### src/rtl/operand_bus_arbiter.sv
// Round-robin arbiter/sequencer for the shared DATA_W operand bus ahead of the ALU.
// Latency: grant 1 cycle after request; data_out/valid_out 1 cycle after each beat.
// Backpressure: none downstream; requesters hold reqN until their transfer ends.
// Optional ARB_TIMEOUT_EN: owner is preempted after MAX_HOLD beats while the peer waits.
module operand_bus_arbiter #(
    parameter int DATA_W   = 16,
    parameter int MAX_HOLD = 4
) (
    input  logic              clk,
    input  logic              rst,
    input  logic              req0,
    input  logic              req1,
    input  logic              last0,
    input  logic              last1,
    input  logic [DATA_W-1:0] data_in0,
    input  logic [DATA_W-1:0] data_in1,
    output logic              gnt0,
    output logic              gnt1,
    output logic              sel,
    output logic [DATA_W-1:0] data_out,
    output logic              valid_out
);

    typedef enum logic [1:0] {
        ST_IDLE = 2'd0,
        ST_OWN0 = 2'd1,
        ST_OWN1 = 2'd2
    } state_t;

    // Preemption is a single elaboration-time switch so the rest of the
    // logic reads the same in both builds; the disabled path folds away.
`ifdef ARB_TIMEOUT_EN
    localparam logic TIMEOUT_EN = 1'b1;
`else
    localparam logic TIMEOUT_EN = 1'b0;
`endif

    // Beat count at which the current owner must give way to a waiting peer.
    localparam logic [7:0] HOLD_LIMIT = 8'(MAX_HOLD - 1);

    state_t              r_state;
    state_t              w_state_nxt;
    logic                r_prio;        // 0: requester 0 wins a tie, 1: requester 1
    logic                w_prio_nxt;
    logic [7:0]          r_hold_cnt;    // beats granted while the peer is waiting
    logic [7:0]          w_hold_nxt;

    logic                r_gnt0;
    logic                r_gnt1;
    logic [DATA_W-1:0]   r_data;
    logic                r_valid;

    logic                w_own;         // some requester owns the bus
    logic                w_owner;       // which one: 0 or 1
    logic                w_req_own;
    logic                w_last_own;
    logic                w_req_peer;
    logic [DATA_W-1:0]   w_data_own;
    logic                w_beat;        // owner presents a word this cycle
    logic                w_timeout;     // owner forced off the bus this cycle
    logic                w_release;     // ownership ends on this edge

    // Owner-relative view of the request/data inputs.
    always_comb begin
        w_own      = (r_state != ST_IDLE);
        w_owner    = (r_state == ST_OWN1);
        w_req_own  = w_owner ? req1     : req0;
        w_last_own = w_owner ? last1    : last0;
        w_req_peer = w_owner ? req0     : req1;
        w_data_own = w_owner ? data_in1 : data_in0;
    end

    // Classify the current cycle: beat, preemption and release.
    always_comb begin
        w_beat    = w_own & w_req_own;
        w_timeout = TIMEOUT_EN & w_beat & w_req_peer & (r_hold_cnt == HOLD_LIMIT);
        // Withdrawal, final beat or preemption all end the ownership.
        w_release = w_own & (~w_req_own | w_last_own | w_timeout);
    end

    // Next-state and priority: tie in IDLE goes to prio, release hands to a waiting peer.
    always_comb begin
        w_state_nxt = r_state;
        w_prio_nxt  = r_prio;
        case (r_state)
            ST_IDLE: begin
                if (req0 && req1) begin
                    w_state_nxt = r_prio ? ST_OWN1 : ST_OWN0;
                end else if (req0) begin
                    w_state_nxt = ST_OWN0;
                end else if (req1) begin
                    w_state_nxt = ST_OWN1;
                end
            end
            ST_OWN0, ST_OWN1: begin
                if (w_release) begin
                    // Peer gets the next tie, so a quick re-request by the
                    // old owner cannot starve it.
                    w_prio_nxt = ~w_owner;
                    if (w_req_peer) begin
                        // Back-to-back handoff, no idle bubble.
                        w_state_nxt = w_owner ? ST_OWN0 : ST_OWN1;
                    end else begin
                        w_state_nxt = ST_IDLE;
                    end
                end
            end
            default: begin
                w_state_nxt = ST_IDLE;
            end
        endcase
    end

    // Hold counter: counts contended beats, saturates, clears on release.
    always_comb begin
        w_hold_nxt = r_hold_cnt;
        if (w_release) begin
            w_hold_nxt = 8'd0;
        end else if (w_beat && w_req_peer && (r_hold_cnt != 8'hFF)) begin
            w_hold_nxt = r_hold_cnt + 8'd1;
        end
    end

    // State, priority and hold counter registers.
    always_ff @(posedge clk or posedge rst) begin
        if (rst) begin
            r_state    <= ST_IDLE;
            r_prio     <= 1'b0;
            r_hold_cnt <= 8'd0;
        end else begin
            r_state    <= w_state_nxt;
            r_prio     <= w_prio_nxt;
            r_hold_cnt <= w_hold_nxt;
        end
    end

    // Grant flops track the next state so gnt/sel come straight from registers.
    always_ff @(posedge clk or posedge rst) begin
        if (rst) begin
            r_gnt0 <= 1'b0;
            r_gnt1 <= 1'b0;
        end else begin
            r_gnt0 <= (w_state_nxt == ST_OWN0);
            r_gnt1 <= (w_state_nxt == ST_OWN1);
        end
    end

    // Output word: capture on a beat, otherwise hold; valid only follows a beat.
    always_ff @(posedge clk or posedge rst) begin
        if (rst) begin
            r_data  <= '0;
            r_valid <= 1'b0;
        end else begin
            r_valid <= w_beat;
            if (w_beat) begin
                r_data <= w_data_own;
            end
        end
    end

    assign gnt0      = r_gnt0;
    assign gnt1      = r_gnt1;
    assign sel       = r_gnt1;
    assign data_out  = r_data;
    assign valid_out = r_valid;

endmodule

### config.mk
export PLATFORM = ihp-sg13g2
export DESIGN_NAME = operand_bus_arbiter
export DESIGN_NICKNAME = d
export VERILOG_FILES = /design/src/rtl/operand_bus_arbiter.sv
export SDC_FILE = /design/constraint.sdc
export NUM_CORES = 1
export LEC_CHECK = 0
export ABC_AREA = 1
export BUFFER_PORTS_ARGS = -buffer_cell sg13g2_buf_1
export CORE_UTILIZATION = 46
export CTS_BUF_LIST = sg13g2_buf_16
export DETAILED_ROUTE_END_ITERATION = 16
export PLACE_DENSITY = 0.91
export SETUP_SLACK_MARGIN = 0.15
export SLEW_MARGIN = 10
export SYNTH_ARGS = -nofsm -noshare
export SYNTH_HDL_FRONTEND = slang
export SYNTH_SLANG_ARGS = --single-unit
### constraint.sdc
create_clock -name clk -period 0.9 [get_ports clk]
set_input_delay 0.135 -clock clk [delete_from_list [all_inputs] [get_ports clk]]
set_output_delay 0.135 -clock clk [all_outputs]
set_load 0.05 [all_outputs]
### Yosys cells after proc, flatten, opt, wreduce, memory -nomap -nowiden

Cells that the tools add are included.

* bitwise operators: 5
* reduce and logical (&&, ||, !) cells: 5
* mux-type cells: 12
* eq/ne operators: 4

Operators by type and width (count)
* $mux 16: 1
* $mux 2: 7
* $eq 2x1->1 const B: 2
* $eq 2x2->1 const B: 2
* $pmux 2 s2: 1
* $mux 1: 3
* $and 1x1->1: 2
* $logic_not 2->1: 1
* $not 1->1: 2
* $reduce_and 2->1: 1
* $reduce_bool 2->1: 1
* $reduce_or 2->1: 1
* $logic_and 1x1->1: 1
* $or 1x1->1: 1

* word-level logic and storage cells: 32
* output and inout port bits: 20
* bits of input ports: 38
* bits in registers: 22

### Depth between registers and ports, before layout

Gate-level depths: netlist (run 1).

* depth in word-level cells: 8
* mapped depth: 8
* gate-level depth less buffers: 8

### Worst setup path before layout (run 1)

OpenSTA, ideal clock, no wires.

* path kind: register -> register
* start point: register, netlist name gnt1
* end point: register r_data[0] (netlist: data_out[0])
* path slack: -104 ps
* arrival: 877 ps
* path buffers: 1
* required time: 773 ps
* period minus slack after synthesis: 1004 ps
* library setup time: 127 ps
* stages on the path, launching flop included: 8
* cells stage by stage: dfrbpq_1 > nand2_2 > nand2_1 > nand2_1 > nand2_2 > buf_4 > nand2_1 > o21ai_1

RTL lines
* end signal, assigned: line 156 `r_data <= w_data_own;`
* end, declared: line 50 `logic [DATA_W-1:0] r_data;`

==> results.md, run 1 <==
- Run status: finished, violations left
- Violated checks: setup timing
- HP Class: in2reg
- Wirelength per Cell: around 26 um
- Power per unit of standard cell area: 2014 mW/mm2
- RePlAce Congestion: 0.5168
- Slew Viols, Final: 0
- Layout Area Growth over Synthesis: 52.17%
- Antenna-violating nets left: 0
- Vias in the first global route: ~1100
- Die height: 98.90 um
- Share of final-layout standard cells stronger than drive strength 1: a little over a fifth
- WS Path Type: reg2reg
- Via density per instance: 5.522
- Layout Nets: 246
- CTS tree: built
- Clock insertion delay at the later pin of the skew report: around 140 ps
- # hold bufs at CTS: 0
- Critical path startpoint category: flop
- Maximum buffer depth of the clock tree: 2
- H-tree levels: 2
- Total detailed-routing wirelength: 5416 um
- Router iterations before antenna repair: 4
- Slew margin rel.: about nine tenths
- GRT Overall Usage: about 7.8%
- Clock-pin slew on the worst setup and hold paths: around 20 ps
- Fill cell total of the finished layout: 163
- Seq/Total Area, Yosys: a little over half
- Unrepaired setup endpoints after global routing: yes
- CTS Buf Count: 5
- Ordered cell list for the critical path: buf_1 -> nor2_1 -> inv_1 -> buf_1 -> nor2b_1 -> nand2b_1 -> nor2b_1 -> nand2_1
- CP max stage cell: sg13g2_dfrbpq_2
- Fraction of the core area covered by cells at the end of the flow: 74.57%
- Max-cap violations: 0
- Worst supply voltage drop on vdd: about 21 mV
- Total I/O pin count: 58
- Clock period minus worst slack: 930.2 ps
- Ant diodes: 0
- Worst reg2reg setup slack: -30 ps
- Setup Viol. Count Final: 8
- Leading cell type in the layout, fill and taps excluded: sg13g2_buf_1
- Data required time at the worst endpoint: 910 ps
- Cell area after layout: ~0.0029 mm2
- Worst-margin pin slew: 233.2 ps
- Initial antenna violation count: 0
- Count of input and output buffers: 57
- Largest fanout of any net on the critical path: 3
- Final Cycle Share: 103.4%
- Maximum clock frequency: about 1100 MHz
- Synth unique cells: 13
- Clock root buffer: sg13g2_buf_16
- Vias after detailed routing: roughly 1200
- Register cell area after layout: 983.4 um2
- Synthesized Nets: 165
- Number of endpoints with negative hold slack in the final report: 0
- Cell leakage power: 87.74 nW
- Mapped Avg Cell Area: 14.79 um2
- Area enclosed by the die boundary: 0.009780 mm2
- Max stage delay on crit path: ~190 ps
- Worst-case setup margin in the final layout: -30.23 ps
- Number of register bits inferred by synthesis: 20
- Detailed placement HPWL: 3806 um
- Yosys warnings: 1
- Final-layout worst hold slack: 229.6 ps
- Number of max-fanout violations in the final report: 0
- Leading cell types in the layout, fill and taps excluded: sg13g2_buf_1 (65), sg13g2_o21ai_1 (32), sg13g2_nand2_2 (19), sg13g2_dfrbpq_1 (18), sg13g2_nand2b_1 (17)
- CP delay by family, top: simple AND/OR/NAND/NOR gates
- Die width: between 90 and 100 um
- Post-synthesis cell area: between 0.0015 and 0.002 mm2
- Post-Place Cell Area: 0.002359 mm2
- Count of unresolved DRC violations after routing: 0
- Multi-input logic area: between 800 and 900 um2
- Worst Setup End Kind: flop
- Gate count after technology mapping: 127
- Post-route clock skew: 4.376 ps
- Starting density of the core: between 40% and 50%
- Overflow left after global routing: 0
- TritonCTS Sinks: 20
- Number of buffer and inverter stages on the critical path: 3
- DRT iter0 DRCs: 117
- Core region area: 0.003832 mm2
- Pin count of the biggest net entering global routing: 9
- Arr. time, crit path: 940 ps
- # rows: 16
- Wire length of the first global-routing pass: 7718 um
- Number of tap cells inserted: 0
## path summary, 6_finish.rpt
kind | from | end | cells after the start
worst max-delay path | gnt0$_DFF_PP0_ | gnt0$_DFF_PP0_ | 8
worst min-delay path | data_in1[5] | data_out[5]$_DFFE_PP0P_ | 3
worst max register to register | gnt0$_DFF_PP0_ | gnt0$_DFF_PP0_ | 8
worst min register to register | data_out[13]$_DFFE_PP0P_ | data_out[13]$_DFFE_PP0P_ | 2
max in group asynchronous | rst | data_out[1]$_DFFE_PP0P_ | 3
min in group asynchronous | rst | data_out[13]$_DFFE_PP0P_ | 2
## registers in the layout, summed over array words and instances (netlist names)
name       count
data_out      16
gnt0           1
gnt1           1
r_prio         1
valid_out      1
## metal layers
metal	routed length (um)	GRT usage [%]
Metal5	0	0
Metal2	3406	23.87
Metal4	342	0.9754
Metal3	1667	8.394
## tightest hold or removal path: stages
cell and delay [ps]:
sg13g2_buf_1 60, sg13g2_o21ai_1 90, sg13g2_o21ai_1 50
## metrics by stage
step                total power, mW  cells  setup slack [ps]  setup TNS, ps
finish                        5.756    209            -30.23         -133.0
detailed placement            4.056    190            -49.06         -175.6
floorplan                     3.537    127             19.31              0
global route                  6.037    209            -110.9          -1020
global placement              3.966    190             25.23              0
CTS                           5.577    207             32.74              0
## logic make-up after synthesis
| group | synth area share (%) |
|---|---|
| AOI/OAI and AO/OA | 16.43 |
| buffers and inverters | 6.763 |
| DFF | 52.17 |
| and+or+nand+nor | 24.64 |
## report_power, final
| group | internal [mW] | switching (mW) |
|---|---|---|
| sequential | 1.85 | 0.187 |
| clock | 0.818 | 0.297 |
| combinational | 0.942 | 1.67 |
| total | 3.61 | 2.15 |
## cell usage after synthesis
master	n	area (um2)
sg13g2_a21oi_1	2	18.14
sg13g2_buf_1	4	29.03
sg13g2_buf_4	3	43.55
sg13g2_dfrbpq_1	20	979.8
sg13g2_inv_1	8	43.55
sg13g2_inv_4	1	10.89
sg13g2_nand2_1	28	203.2
sg13g2_nand2_2	2	21.77
sg13g2_nand2b_1	17	154.2
sg13g2_nand3_1	3	27.22
sg13g2_nor2_1	4	29.03
sg13g2_nor2b_1	3	27.22
sg13g2_o21ai_1	32	290.3
## cell type report
cell class	count	share of cell area (%)
clock inverter	3	0.5714
inverter	9	1.905
sequential	20	34.41
clock buffer	5	7.937
multi-input combinational	91	29.27
timing repair buffer	81	25.90
## timing repair
item,CTS,global route
setup buffers,9,2
gates resized for setup,22,11
setup endpoints to repair,20,22
pin swaps,7,9
Note: power is estimated with default switching activity, not from simulation.
==> run 2: changes to the inputs <==
CORE_MARGIN = 25   (was default)
PLACE_DENSITY = 0.88   (was 0.91)
==> results.md, run 2 (synthesis results as in run 1) <==
- Number of tap cells inserted: 0 (unchanged)
- Overflow left after global routing: 0 (unchanged)
- Via density per instance: 5.313 (-3.8%)
- HP Class: in2reg
- WS Path Type: reg2reg
- Count of input and output buffers: 57 (unchanged)
- Worst setup slack before clock tree synthesis: -24.05 ps (+25.01 ps)
- Antenna-violating nets left: 0 (unchanged)
- Post-Layout Cell Count: 214 (+2.4%)
- Count of unresolved DRC violations after routing: 0 (unchanged)
- Critical path startpoint category: flop
- Vias after detailed routing: 1137 (-1.5%)
- Maximum buffer depth of the clock tree: 2 (unchanged)
- Total detailed-routing wirelength: 5243 um (-3.2%)
- Vias in the first global route: 1089 (-4.8%)
- Wirelength per Cell: 24.50 um (-5.5%)
- Run status: finished, violations left
- Leading cell type in the layout, fill and taps excluded: sg13g2_buf_1
- Setup Viol. Count Final: 2 (-6)
- CTS tree: built
- RePlAce Congestion: 0.5212 (+0.85%)
- Arr. time, crit path: 960 ps (+20 ps)
- Die width: 113.9 um (+15%)
- Starting density of the core: 49.01% (unchanged)
- Core region area: 0.003832 mm2 (unchanged)
- Number of endpoints with negative hold slack in the final report: 0 (unchanged)
- Flip-flop count of the largest register after layout: 16 (unchanged)
- Final-layout worst hold slack: 232.3 ps (+2.657 ps)
- DRT iter0 DRCs: 32 (-73%)
- Fraction of the core area covered by cells at the end of the flow: 74.57% (unchanged)
- Ant diodes: 0 (unchanged)
- Detailed placement HPWL: 4025 um (+5.8%)
- Clock period minus worst slack: 969.2 ps (+39.01 ps)
- Initial antenna violation count: 0 (unchanged)
- Die height: 113.9 um (+15%)
- Leading cell types in the layout, fill and taps excluded: sg13g2_buf_1 (72), sg13g2_o21ai_1 (32), sg13g2_nand2_1 (21), sg13g2_dfrbpq_1 (18), sg13g2_nand2b_1 (17)
- Slew margin rel.: 90.09% (-0.61 points)
- Path depth of the worst reg2reg path: 7 (-1)
- Number of max-fanout violations in the final report: 0 (unchanged)
- Setup TNS: -84.48 ps (+48.53 ps)
- CTS Buf Count: 5 (unchanged)
- Ordered cell list for the critical path: nand3_1 -> nand2_2 -> nand2_2 -> buf_2 -> buf_8 -> buf_8 -> o21ai_1
- Max stage delay on crit path: 210 ps (+20 ps)
- Cell count after placement: 193 (+1.6%)
- Area enclosed by the die boundary: 0.01297 mm2 (+33%)
- Layout Area Growth over Synthesis: 52.17% (unchanged)
- Cell leakage power: 87.17 nW (-0.65%)
- Violated checks: setup timing
- CP max stage cell: sg13g2_dfrbpq_2
- Max-cap violations: 0 (unchanged)
- Power per unit of standard cell area: 1985 mW/mm2 (-1.5%)
- # rows: 16 (unchanged)
- Worst Setup End Kind: flop
- Worst supply voltage drop on vdd: 36.32 mV (+70%)
- Clock insertion delay at the later pin of the skew report: 130 ps (about the same)
- Total I/O pin count: 58 (unchanged)
- Clock-pin slew on the worst setup and hold paths: 20 ps (about the same)
- Share of final-layout standard cells stronger than drive strength 1: 15.89% (-5.2 points)
- Worst-case setup margin in the final layout: -69.24 ps (-39.01 ps)
- Maximum clock frequency: 1032 MHz (-4.0%)
- Data required time at the worst endpoint: 890 ps (-20 ps)
- Pin count of the biggest net entering global routing: 9 (unchanged)
- Slew Viols, Final: 0 (unchanged)
- Worst hold path cell count: 3 (unchanged)
- Post-route clock skew: 1.947 ps (-2.429 ps)
- # hold bufs at CTS: 0 (unchanged)
- Unrepaired setup endpoints after global routing: yes
- Clock root buffer: sg13g2_buf_16
- H-tree levels: 2 (unchanged)
- Final Cycle Share: 107.7% (+4.3 points)
- Worst-margin pin slew: 248.6 ps (+15.39 ps)
- Largest fanout of any net on the critical path: 7 (+4)
- GRT Overall Usage: 5.399% (-2.4 points)
- Router iterations before antenna repair: 4 (unchanged)
- Wire length of the first global-routing pass: 7351 um (-4.8%)
- Layout Nets: 251 (+2.0%)
- TritonCTS Sinks: 20 (unchanged)
==> run 2: changes by cell type in the layout (fill, tap and decap cells not counted), sizes merged <==
cell and change:
buf +5
==> run 2: layout make-up <==
class	count	area [um2]
clock buffers	5	226.8
clock inverters	3	16.33
fillers	163	974.3
inverters	9	54.43
multi-input cells	91	809.2
flip-flops and latches	20	983.4
repair buffers	86	767.5
==> run 2: path summary, 6_finish.rpt <==
kind | from | endpoint | slack (ps)
worst min register to register | data_out[14]$_DFFE_PP0P_ | data_out[14]$_DFFE_PP0P_ | 280
worst min-delay path | data_in1[14] | data_out[14]$_DFFE_PP0P_ | 230
min in group asynchronous | rst | data_out[6]$_DFFE_PP0P_ | 240
worst max register to register | gnt1$_DFF_PP0_ | data_out[6]$_DFFE_PP0P_ | -70
worst max-delay path | gnt1$_DFF_PP0_ | data_out[6]$_DFFE_PP0P_ | -70
max in group asynchronous | rst | data_out[10]$_DFFE_PP0P_ | 360
==> run 2: timing repair <==
action                     in CTS  in global routing
pin swaps                       8                  7
setup buffers                  11                  2
resized for setup              11                 17
setup endpoints to repair      20                 21
==> run 2: critical path, delay by kind of cell, from the launching register on <==
family | cells | cell delay [ps]
simple gates | 3 | 270
buf+inv | 3 | 250
flops | 1 | 210
compound gates | 1 | 100
==> run 2: per-stage QoR <==
step           cell area, um2  power (mW)
2_1_floorplan            1898       3.537
3_3_place_gp             2362       3.988
3_5_place_dp             2362       4.050
4_1_cts                  2727       5.347
5_1_grt                  2858       5.975
6_report                 2858       5.671
==> run 2: report_power, final <==
group | internal, mW | switching [mW]
clock | 0.817 | 0.282
combinational | 0.935 | 1.63
sequential | 1.84 | 0.159
==> run 2: layer usage <==
metal   global-route usage (%)  wire length [um]  vias to the layer above
Metal5                       0                 0                        -
Metal2                   15.80              3254                      514
Metal1                       -                 -                      600
Metal4                  0.3362               191                        0
Metal3                   6.619              1797                       23
==> run 3: changes to the inputs <==
CORE_UTILIZATION = 48   (was 46)
CTS_BUF_LIST = sg13g2_buf_4 sg13g2_buf_8   (was sg13g2_buf_16)
PLACE_DENSITY = 0.91   (was 0.88)
==> results.md, run 3 (synthesis results as in run 1) <==
- Fraction of the core area covered by cells at the end of the flow: 77.47% (+2.9 points)
- Flip-flop count of the largest register after layout: 16 (unchanged)
- Wire length of the first global-routing pass: 8164 um (+11%)
- Vias in the first global route: 1140 (+4.7%)
- Worst-margin pin slew: 226.5 ps (-22.12 ps)
- Post-route clock skew: 2.603 ps (+0.6560 ps)
- Initial antenna violation count: 0 (unchanged)
- WS Path Type: reg2reg
- Layout Nets: 251 (unchanged)
- Maximum buffer depth of the clock tree: 2 (unchanged)
- HP Class: in2reg
- Max-cap violations: 0 (unchanged)
- Total I/O pin count: 58 (unchanged)
- Wirelength per Cell: 28.57 um (+17%)
- Router iterations before antenna repair: 4 (unchanged)
- Final Cycle Share: 107.6% (about the same)
- Arr. time, crit path: 1020 ps (+60 ps)
- Worst supply voltage drop on vdd: 16.08 mV (-56%)
- Power per unit of standard cell area: 1931 mW/mm2 (-2.7%)
- Slew margin rel.: 90.97% (+0.88 points)
- CTS Buf Count: 5 (unchanged)
- H-tree levels: 2 (unchanged)
- Number of endpoints with negative hold slack in the final report: 0 (unchanged)
- GRT Metal2 Usage: 17.95% (+2.1 points)
- GRT Overall Usage: 6.062% (+0.66 points)
- Count of input and output buffers: 57 (unchanged)
- Layout Area Growth over Synthesis: 54.49%
- Violated checks: setup timing
- Largest fanout of any net on the critical path: 4 (-3)
- Clock-pin slew on the worst setup and hold paths: 40 ps (+20 ps)
- Core region area: 0.003745 mm2 (-2.3%)
- Ant diodes: 0 (unchanged)
- Clock period minus worst slack: 968.3 ps (-0.9240 ps)
- Post-Layout Cell Count: 214 (unchanged)
- Worst Setup End Kind: flop
- # hold bufs at CTS: 0 (unchanged)
- Antenna-violating nets left: 0 (unchanged)
- Leading cell types in the layout, fill and taps excluded: sg13g2_buf_1 (51), sg13g2_o21ai_1 (32), sg13g2_buf_2 (22), sg13g2_nand2_2 (21), sg13g2_dfrbpq_1 (18)
- TritonCTS Sinks: 20 (unchanged)
- Cell count after placement: 190 (-1.6%)
- Clock root buffer: sg13g2_buf_4
- Unrepaired setup endpoints after global routing: yes
- Slew Viols, Final: 0 (unchanged)
- Clock insertion delay at the later pin of the skew report: 190 ps (+60 ps)
- Setup TNS: -303.9 ps (-219.4 ps)
- RePlAce Congestion: 0.5518 (+5.9%)
- Die height: 112.6 um (-1.2%)
- Detailed placement HPWL: 4172 um (+3.6%)
- Worst-case setup margin in the final layout: -68.31 ps (+0.9240 ps)
- Die width: 112.6 um (-1.2%)
- # rows: 16 (unchanged)
- Final-layout worst hold slack: 167.5 ps (-64.79 ps)
- Worst hold path cell count: 3 (unchanged)
- Data required time at the worst endpoint: 950 ps (+60 ps)
- Leading cell type in the layout, fill and taps excluded: sg13g2_buf_1
- Count of unresolved DRC violations after routing: 0 (unchanged)
- DRT iter0 DRCs: 128 (+300%)
- Maximum clock frequency: 1033 MHz (about the same)
- Critical path startpoint category: flop
- Most crowded layer after global routing: Metal2
- Setup Viol. Count Final: 13 (+11)
- Total Power: 5.602 mW (-1.2%)
- Metal4 Track Usage GR: 0.3036% (-0.033 points)
- Run status: finished, violations left
- Metal3 global-route usage: 7.364% (+0.74 points)
- Number of tap cells inserted: 0 (unchanged)
- Pin count of the biggest net entering global routing: 9 (unchanged)
- Cell leakage power: 82.95 nW (-4.8%)
- Area enclosed by the die boundary: 0.01267 mm2 (-2.3%)
- Number of max-fanout violations in the final report: 0 (unchanged)
- Overflow left after global routing: 0 (unchanged)
- CTS tree: built
- Share of final-layout standard cells stronger than drive strength 1: 31.31% (+15 points)
- Starting density of the core: 50.15% (+1.1 points)
- Via density per instance: 5.850 (+10%)
- Vias after detailed routing: 1252 (+10%)
- Total detailed-routing wirelength: 6115 um (+17%)
- Path depth of the worst reg2reg path: 9 (+2)
## run 3: cell types whose count changed in the layout (fill, tap and decap cells not counted), moves of 2 or more
cell	delta
sg13g2_buf_16	-2
sg13g2_inv_1	-2
sg13g2_buf_2	+18
sg13g2_nand2_1	-12
sg13g2_buf_4	+4
sg13g2_nand2_2	+12
sg13g2_buf_1	-21
## run 3: where the power goes
group          internal (mW)  switching (mW)
Clock                  0.215           0.210
Sequential              1.84           0.202
Combinational           1.31            1.83
## run 3: worst max-delay path, stage by stage (launching register included)
cell	delay, ps
sg13g2_dfrbpq_2	200
sg13g2_inv_4	40
sg13g2_nand2_2	100
sg13g2_nand2_2	60
sg13g2_nand2_2	60
sg13g2_nand2_2	50
sg13g2_buf_2	100
sg13g2_buf_2	100
sg13g2_nand2_1	60
sg13g2_o21ai_1	60
## run 3: worst paths after layout
path	slack, ps	startpoint	end
setup / recovery	-70	gnt0$_DFF_PP0_	data_out[14]$_DFFE_PP0P_
hold / removal	170	req1	gnt1$_DFF_PP0_
setup reg to reg	-70	gnt0$_DFF_PP0_	data_out[14]$_DFFE_PP0P_
hold reg to reg	300	data_out[12]$_DFFE_PP0P_	data_out[12]$_DFFE_PP0P_
max in group asynchronous	380	rst	data_out[5]$_DFFE_PP0P_
min in group asynchronous	320	rst	data_out[1]$_DFFE_PP0P_
## run 3: cell type report
class | instances | area [um2]
flip-flops and latches | 20 | 983.4
repair buffers | 86 | 923.5
multi-input cells | 91 | 843.7
fillers | 143 | 843.7
clock buffers | 5 | 72.58
inverters | 9 | 61.69
clock inverters | 3 | 16.33
## run 3: metal layers
layer   vias up  wire, um
Metal5        -         0
Metal3       61      2119
Metal1      602         -
Metal2      589      3607
Metal4        0       388
## run 3: stage by stage
step	instance area (um2)	worst slack [ps]
after floorplan	1898	19.31
after detailed placement	2351	-31.78
after CTS	2800	15.28
after global placement	2351	65.08
final	2901	-68.31
after global routing	2901	-144.3
## run 3: repair_timing
action	in CTS	in global routing
setup buffers	10	6
endpoints found under the setup margin	24	37
resized for setup	45	22
pin swaps	13	6
